[src/rtl/fighter_anim_ctrl.sv]
// Per-fighter animation sequencer feeding selanim/selframe of the moving-sprite memory.
// Optional macro ANIM_HITBOX_EN adds a registered active-frame flag on hit_window.
`timescale 1ns/1ps
module fighter_anim_ctrl #(
  parameter int unsigned FRAME_TICKS = 6,
  parameter int unsigned CNT_W       = 4
) (
  input  logic       clock,
  input  logic       reset,
  input  logic       tick,
  input  logic       req_walk,
  input  logic       req_jump,
  input  logic       req_crouch,
  input  logic       req_block,
  input  logic       req_punch,
  input  logic       req_kick,
  input  logic       got_hit,
  output logic [3:0] selanim,
  output logic [1:0] selframe,
  output logic       busy,
  output logic       anim_done,
  output logic       hit_window
);

  typedef enum logic [1:0] {
    ST_LOOP    = 2'd0,
    ST_ONESHOT = 2'd1,
    ST_HOLD    = 2'd2
  } state_e;

  localparam logic [3:0] ANIM_IDLE    = 4'd0;
  localparam logic [3:0] ANIM_WALK    = 4'd1;
  localparam logic [3:0] ANIM_HIT     = 4'd2;
  localparam logic [3:0] ANIM_JUMP    = 4'd3;
  localparam logic [3:0] ANIM_LPUNCH  = 4'd4;
  localparam logic [3:0] ANIM_MPUNCH  = 4'd5;
  localparam logic [3:0] ANIM_HKICK   = 4'd6;
  localparam logic [3:0] ANIM_CROUCH  = 4'd7;
  localparam logic [3:0] ANIM_BLOCK_L = 4'd8;
  localparam logic [3:0] ANIM_BLOCK_H = 4'd9;

  localparam logic [CNT_W-1:0] CNT_LAST = CNT_W'(FRAME_TICKS - 1);

  state_e           state_q, state_d;
  logic [3:0]       anim_q, anim_d;
  logic [1:0]       frame_q, frame_d;
  logic [CNT_W-1:0] cnt_q, cnt_d;
  logic             busy_q, busy_d;
  logic             done_q, done_d;

  logic [3:0] dec_code;
  state_e     dec_state;
  logic       advance;
  logic       restart;
  logic       finish;

  // Request decode, first match wins, plus the state class of the decoded code
  always_comb begin
    dec_code = ANIM_IDLE;
    if (req_jump)        dec_code = ANIM_JUMP;
    else if (req_punch)  dec_code = req_crouch ? ANIM_LPUNCH : ANIM_MPUNCH;
    else if (req_kick)   dec_code = ANIM_HKICK;
    else if (req_block)  dec_code = req_crouch ? ANIM_BLOCK_L : ANIM_BLOCK_H;
    else if (req_crouch) dec_code = ANIM_CROUCH;
    else if (req_walk)   dec_code = ANIM_WALK;

    dec_state = ST_LOOP;
    if (dec_code >= ANIM_CROUCH)    dec_state = ST_HOLD;
    else if (dec_code >= ANIM_HIT)  dec_state = ST_ONESHOT;
  end

  assign advance = tick && (cnt_q == CNT_LAST);
  assign restart = (state_q != ST_ONESHOT) && (dec_code != anim_q);
  assign finish  = (state_q == ST_ONESHOT) && advance && (frame_q == 2'd3);

  // State register
  always_ff @(posedge clock or posedge reset) begin
    if (reset) state_q <= ST_LOOP;
    else       state_q <= state_d;
  end

  // Next-state logic; a hit always wins over completion and decode
  always_comb begin
    state_d = state_q;
    if (got_hit)      state_d = ST_ONESHOT;
    else if (finish)  state_d = ST_LOOP;
    else if (restart) state_d = dec_state;
  end

  // Output / datapath next values
  always_comb begin
    anim_d  = anim_q;
    frame_d = frame_q;
    cnt_d   = cnt_q;
    busy_d  = busy_q;
    done_d  = 1'b0;
    if (got_hit) begin
      anim_d  = ANIM_HIT;
      frame_d = 2'd0;
      cnt_d   = '0;
      busy_d  = 1'b1;
    end else if (restart) begin
      anim_d  = dec_code;
      frame_d = 2'd0;
      cnt_d   = '0;
      busy_d  = (dec_state == ST_ONESHOT);
    end else if (finish) begin
      anim_d  = ANIM_IDLE;
      frame_d = 2'd0;
      cnt_d   = '0;
      busy_d  = 1'b0;
      done_d  = 1'b1;
    end else if (tick) begin
      if (advance) begin
        cnt_d = '0;
        if (state_q != ST_HOLD) frame_d = frame_q + 2'd1;
      end else begin
        cnt_d = cnt_q + CNT_W'(1);
      end
    end
  end

  always_ff @(posedge clock or posedge reset) begin
    if (reset) begin
      anim_q  <= ANIM_IDLE;
      frame_q <= 2'd0;
      cnt_q   <= '0;
      busy_q  <= 1'b0;
      done_q  <= 1'b0;
    end else begin
      anim_q  <= anim_d;
      frame_q <= frame_d;
      cnt_q   <= cnt_d;
      busy_q  <= busy_d;
      done_q  <= done_d;
    end
  end

  assign selanim   = anim_q;
  assign selframe  = frame_q;
  assign busy      = busy_q;
  assign anim_done = done_q;

`ifdef ANIM_HITBOX_EN
  logic hitw_q, hitw_d;

  // Active frame of an attack is frame 2; tracks selframe on the same edge
  always_comb begin
    hitw_d = ((anim_d == ANIM_LPUNCH) || (anim_d == ANIM_MPUNCH) ||
              (anim_d == ANIM_HKICK)) && (frame_d == 2'd2);
  end

  always_ff @(posedge clock or posedge reset) begin
    if (reset) hitw_q <= 1'b0;
    else       hitw_q <= hitw_d;
  end

  assign hit_window = hitw_q;
`else
  assign hit_window = 1'b0;
`endif

endmodule

[config.mk]
export PLATFORM = asap7
export DESIGN_NAME = fighter_anim_ctrl
export DESIGN_NICKNAME = d
export VERILOG_FILES = /design/src/rtl/fighter_anim_ctrl.sv
export SDC_FILE = /design/constraint.sdc
export NUM_CORES = 1
export LEC_CHECK = 0
export BUFFER_PORTS_ARGS = -buffer_cell BUFx2_ASAP7_75t_R
export CAP_MARGIN = 20
export CELL_PAD_IN_SITES_DETAIL_PLACEMENT = 0
export CELL_PAD_IN_SITES_GLOBAL_PLACEMENT = 1
export CORE_MARGIN = 0.75
export CORE_UTILIZATION = 31
export CORNER = TC
export CTS_BUF_LIST = BUFx2_ASAP7_75t_R
export DETAILED_ROUTE_END_ITERATION = 8
export GPL_ROUTABILITY_DRIVEN = 0
export PLACE_DENSITY = 0.67
export SYNTH_ARGS = -nofsm -noshare
export SYNTH_HDL_FRONTEND = slang
export SYNTH_SLANG_ARGS = --single-unit
[constraint.sdc]
# times in ps, capacitances in fF
create_clock -name clock -period 250 [get_ports clock]
set_input_delay 12.5 -clock clock [delete_from_list [all_inputs] [get_ports clock]]
set_output_delay 12.5 -clock clock [all_outputs]
set_load 2 [all_outputs]
==> flow_summary.json, run 1 <==
{
  "worstSetupPathType": "reg -> reg",
  "yosys_warnings": 1,
  "setup_viol": 6,
  "crit_slowest_cell": "DFFASRHQNx1",
  "finalSetupTns_ps": -39.53,
  "wl_m3_um": 119,
  "r2r_setup_slack_ps": -10,
  "r2r-start": "cnt_q[3]",
  "fin_area_um2": 18.46,
  "rsz0062_at_grt": "true",
  "die_w_um": 7.962,
  "drc": 0,
  "placed_area_um2": 17.74,
  "ir_worst_vdd_mv": 1.933,
  "crit_chain": "INVx1 > OR5x1 > OR5x1 > AND2x4 > NAND2x2 > AO21x2",
  "grt_pass1_wl_um": 425,
  "coreArea_um2": 39.91,
  "clock_latency_ps": 43,
  "layout-drive-gt1-share_pct": 46.75,
  "track_usage_pct": 5.514,
  "fmax_mhz": 3848,
  "grt_max_degree": 15,
  "worstPathRequired_ps": 279,
  "min_path_cells": 3,
  "slowest_delay_ps": 59,
  "dr_wl_m4_um": 15,
  "slew_violations": 0,
  "reg2reg_to": "busy",
  "num_rows": 23,
  "holdPathEnd": "selanim[0]",
  "start_util_pct": 32.44,
  "first_iter_violations": 16,
  "synth_top_cell_by_area": "DFFASRHQNx1",
  "rr_worst_depth": 6,
  "hold_path.startpoint": "got_hit",
  "pwr-share-seq_pct": 39.7,
  "power_frac_clock_pct": 31.9,
  "cts.sinks": 14,
  "htree_levels": 1,
  "crit_arrival_ps": 289,
  "ys_seq_elements": 14,
  "hold_path.class": "in -> reg",
  "vias": 1024,
  "end_kind": "flip-flop",
  "p_sw_share_pct": 34.60,
  "cts.reportedPaths.clkPinSlew_ps": 27,
  "ant_nets": 0,
  "power_mw": 0.1109,
  "finalHoldViolations": 0,
  "p_per_area_nw_per_um2": 6007,
  "cts_buffers": 3,
  "preCtsSetupSlack_ps": -22.04,
  "tightest_slew_ps": 117.5,
  "maxSlewHeadroom_pct": 63.27,
  "synthTopCellsByArea": "DFFASRHQNx1, INVx1, XNOR2x2, AO21x1, OA211x2",
  "fillers": 221,
  "synth_top_area_share_pct": 40.99,
  "seq_area_frac_synth_pct": 40.99,
  "cts-root-buf": "BUFx2",
  "critPathMostFrequentCell": "OR5x1",
  "die_area_um2": 63.39,
  "final_cell_mix": "INVx1, BUFx2, BUFx3",
  "routed_via_density": 5.120,
  "status": "complete, but fails checks",
  "syn_area_um2": 12.95,
  "wl_m2_um": 102,
  "finClkSkew_ps": 3.483,
  "postSynthCellCount": 97,
  "final_common_cell": "INVx1",
  "cp_max_fo": 5,
  "hold_ws_ps": 8.517,
  "cp-start-kind": "flip-flop",
  "min_period_ps": 259.9,
  "diodes": 0,
  "cts_tree": "done",
  "routedWlPerCell_um": 1.230,
  "ys_types": 29,
  "pin_count": 19,
  "layout_setup_ws_ps": -9.907,
  "drtPass1Iterations": 2,
  "grt_overflow": 0,
  "dp_hpwl_um": 201.2,
  "finalCritPeriodShare_pct": 104.0,
  "die_y_um": 7.962,
  "drv_cap": 0,
  "multi_input_area_um2": 6.415,
  "portBuffers": 17,
  "area.growth.synth_to_final_pct": 42.57,
  "combPwrFrac_pct": 28.3,
  "p_leak_nw": 15.40,
  "drt-total-wl_um": 246,
  "violations": "negative setup slack",
  "seq_area_um2": 5.307,
  "clockBufferDepth": 2,
  "p_int_mw": 0.07249,
  "avgSynthCellArea_um2": 0.1335,
  "nets": 165,
  "switching_power_mw": 0.03836,
  "grt_pass1_vias": 1004
}
==> metal layers <==
| layer | track usage, % | share of wire, % | vias to the layer above |
|---|---|---|---|
| M6 | 0 | 0 | 0 |
| M1 | - | - | 424 |
| M2 | 12.68 | 41 | 555 |
| M3 | 10.70 | 48 | 37 |
| M4 | 1.378 | 6.1 | 8 |
| M7 | 0 | 0 | - |
| M5 | 2.177 | 3.7 | 0 |
==> power groups by stage <==
stage | combinational [mW] | clock [mW] | sequential, mW
finish | 0.0314 | 0.0354 | 0.0441
global route | 0.0333 | 0.0389 | 0.0441
CTS | 0.0315 | 0.0361 | 0.0441
detailed placement | 0.0309 | 0 | 0.0455
global placement | 0.0306 | 0 | 0.0454
floorplan | 0.0186 | 0 | 0.0461
==> worst max-delay path, delay by kind of cell, from the launching register on <==
| family | cells | cell delay, ps |
|---|---|---|
| flops | 1 | 59 |
| compound gates | 1 | 23 |
| simple gates | 4 | 150 |
| buf+inv | 1 | 14 |
==> final cells by class <==
type	count	area share, %
multi-input combinational	56	34.76
clock inverter	1	0.3160
sequential	14	28.75
timing repair buffer	42	18.72
clock buffer	3	1.185
inverter	23	5.450
tap	46	7.267
tie	15	3.554
==> cells in the mapped netlist (all sizes together) <==
cell type,count
NAND2,1
AND5,2
OAI21,3
AOI21,2
BUF,2
AND4,1
XNOR2,6
OA21,5
OR5,2
TIELO,1
AND2,1
OR4,1
OAI22,3
AO21,8
OR2,5
INV,23
NAND3,1
TIEHI,1
NOR3,1
OA211,5
OR3,3
DFFASRHQN,14
AND3,5
AO32,1
==> how the worst max path moves through the flow <==
stage | cells past startpoint | to | slack, ps | from
final | 6 | busy | -10 | cnt_q[3]
after global routing | 7 | selanim[0] | -17 | cnt_q[3]
after global placement | 8 | selanim[0] | -21 | req_crouch
after floorplan | 6 | busy | -17 | cnt_q[1]
after CTS | 7 | selanim[0] | -8 | cnt_q[3]
after detailed placement | 8 | selanim[2] | -22 | req_crouch
==> flip-flops by register name (all words and copies together) (netlist names) <==
register and count:
selanim 4, cnt_q 4, selframe 2, busy 1
anim_done 1, state_q 2
==> stage by stage <==
stage          instances  util [%]
3_5_place_dp         191     44.46
4_1_cts              199     46.00
6_report             200     46.26
5_1_grt              200     46.26
3_3_place_gp         191     44.46
2_1_floorplan        110         -
==> what timing repair did <==
action                                  in CTS  in global routing
pin swaps                                    4                  2
endpoints found under the setup margin       8                  9
endpoints found under the hold margin       16                  0
hold buffers                                 2                  0
gates resized for setup                      1                  1
setup buffers                                2                  1
==> logic make-up after synthesis <==
| logic type | Yosys count | share of synthesized area, % |
|---|---|---|
| compound gates | 27 | 22.75 |
| buf+inv | 25 | 9.459 |
| simple gates | 23 | 18.58 |
| flops | 14 | 40.99 |
| xor+xnor | 6 | 7.545 |
| other cells | 2 | 0.6757 |
Note: power is estimated with default switching activity, not from simulation.
==> run 2, diff against run 1 <==
--- a/config.mk
+++ b/config.mk
@@ -9,6 +9,7 @@
 export CAP_MARGIN = 20
 export CELL_PAD_IN_SITES_DETAIL_PLACEMENT = 0
 export CELL_PAD_IN_SITES_GLOBAL_PLACEMENT = 1
+export CORE_ASPECT_RATIO = 1.5
 export CORE_MARGIN = 0.75
 export CORE_UTILIZATION = 31
 export CORNER = TC
==> flow_summary.json, run 2 (synthesized netlist as in run 1, its figures left out) <==
{
  "status": "complete, but fails checks",
  "violations": "negative setup slack",
  "slew_violations": 0,
  "coreArea_um2": 41.01,
  "ant_nets": 0,
  "rsz0062_at_grt": "true",
  "end_kind": "flip-flop",
  "p_per_area_nw_per_um2": 5712,
  "maxSlewHeadroom_pct": 63.81,
  "p_int_mw": 0.07277,
  "crit_arrival_ps": 288,
  "portBuffers": 17,
  "worstPathRequired_ps": 275,
  "die_area_um2": 63.79,
  "finalCritPeriodShare_pct": 105.5,
  "final_cell_mix": "BUFx3, INVx1, BUFx2",
  "seq_area_um2": 5.307,
  "layout_setup_ws_ps": -13.73,
  "num_rows": 29,
  "vias": 1014,
  "cts_buffers": 3,
  "min_period_ps": 263.7,
  "worstSetupPathType": "reg -> reg",
  "clock_latency_ps": 42,
  "grt_max_degree": 15,
  "start_util_pct": 31.57,
  "fin_area_um2": 19.06,
  "fillers": 247,
  "hold_path.class": "in -> reg",
  "drtPass1Iterations": 3,
  "fmax_mhz": 3792,
  "setup_viol": 7,
  "grt_overflow": 0,
  "cts-root-buf": "BUFx2",
  "drt-total-wl_um": 257,
  "drv_cap": 0,
  "p_sw_share_pct": 33.13,
  "area.growth.synth_to_final_pct": 47.19,
  "combPwrFrac_pct": 30.2,
  "switching_power_mw": 0.03606,
  "die_w_um": 6.776,
  "cts.sinks": 14,
  "routed_via_density": 4.738,
  "layout-drive-gt1-share_pct": 46.79,
  "grt_pass1_vias": 1051,
  "clockBufferDepth": 2,
  "dp_hpwl_um": 220.6,
  "routedWlPerCell_um": 1.201,
  "ir_worst_vdd_mv": 2.441,
  "diodes": 0,
  "hold_ws_ps": 2.864,
  "cts.reportedPaths.clkPinSlew_ps": 24,
  "first_iter_violations": 8,
  "p_leak_nw": 15.94,
  "htree_levels": 1,
  "pin_count": 19,
  "cts_tree": "done",
  "pwr-share-seq_pct": 40.6,
  "nets": 168,
  "track_usage_pct": 5.605,
  "tightest_slew_ps": 115.8,
  "placed_area_um2": 18.41,
  "grt_pass1_wl_um": 432,
  "power_mw": 0.1089,
  "finalHoldViolations": 0,
  "multi_input_area_um2": 6.401,
  "final_common_cell": "BUFx3",
  "finClkSkew_ps": 3.462,
  "cp-start-kind": "flip-flop",
  "drc": 0,
  "power_frac_clock_pct": 29.2,
  "die_y_um": 9.414,
  "cp_max_fo": 5
}
==> run 2: cell count changes in the layout (fill, tap and decap cells not counted) <==
| cell | previous run | this run |
|---|---|---|
| BUFx3 | 22 | 24 |
| AO32x1 | 0 | 1 |
| BUFx6f | 1 | 2 |
| AO32x2 | 1 | 0 |
| INVx2 | 1 | 0 |
==> run 2: critical path, cell delays in order, from the launching register on <==
cell         delay (ps)
DFFASRHQNx1          63
INVx1                14
OR5x1                48
OR5x1                58
AND2x4               29
NAND2x2              13
AO21x2               20
==> run 2: cell type report <==
cell class,count,share of cell area (%)
well taps,58,8.875
multi-input cells,56,33.59
clock buffers,3,1.148
flip-flops and latches,14,27.85
repair buffers,45,19.82
tie cells,15,3.443
inverters,23,5.279
==> run 2: timing repair <==
item | CTS | global route
pin swaps | 2 | 2
gates resized for setup | 1 | 0
endpoints found under the setup margin | 7 | 9
setup buffers | 2 | 1
endpoints found under the hold margin | 15 | 0
hold buffers | 2 | 0
==> run 2: power by group through the flow <==
stage / combinational, mW / clock [mW] / sequential (mW)
2_1_floorplan: 0.0186 / 0 / 0.0461
3_3_place_gp: 0.0316 / 0 / 0.0455
3_5_place_dp: 0.0318 / 0 / 0.0455
4_1_cts: 0.0330 / 0.0330 / 0.0442
5_1_grt: 0.0347 / 0.0355 / 0.0443
6_report: 0.0329 / 0.0318 / 0.0442
==> run 2: stage by stage <==
step | util (%) | std cells | setup WS (ps) | setup TNS, ps
final | 46.46 | 214 | -13.73 | -60.89
after detailed placement | 44.90 | 206 | -19.80 | -124.8
after CTS | 46.25 | 213 | -15.64 | -75.42
after global routing | 46.46 | 214 | -20.54 | -110.6
after floorplan | - | 110 | -17.37 | -30.39
after global placement | 44.90 | 206 | -15.50 | -92.02
==> run 2: routing by layer <==
metal / GRT usage [%] / wire length, µm
M2: 9.706 / 82
M3: 13.44 / 153
M4: 0.8386 / 9
M5: 2.616 / 11
M6: 0 / 0
M7: 0 / 0
==> run 2: worst paths after layout <==
check | startpoint | endpoint | slack [ps] | cells after the start
setup / recovery | cnt_q[1] | busy | -14 | 6
hold / removal | got_hit | anim_done | 3 | 3
setup reg to reg | cnt_q[1] | busy | -14 | 6
hold reg to reg | selanim[0] | selanim[0] | 77 | 2
max in group asynchronous | reset | cnt_q[3] | 214 | 3
min in group asynchronous | reset | selanim[2] | 11 | 3
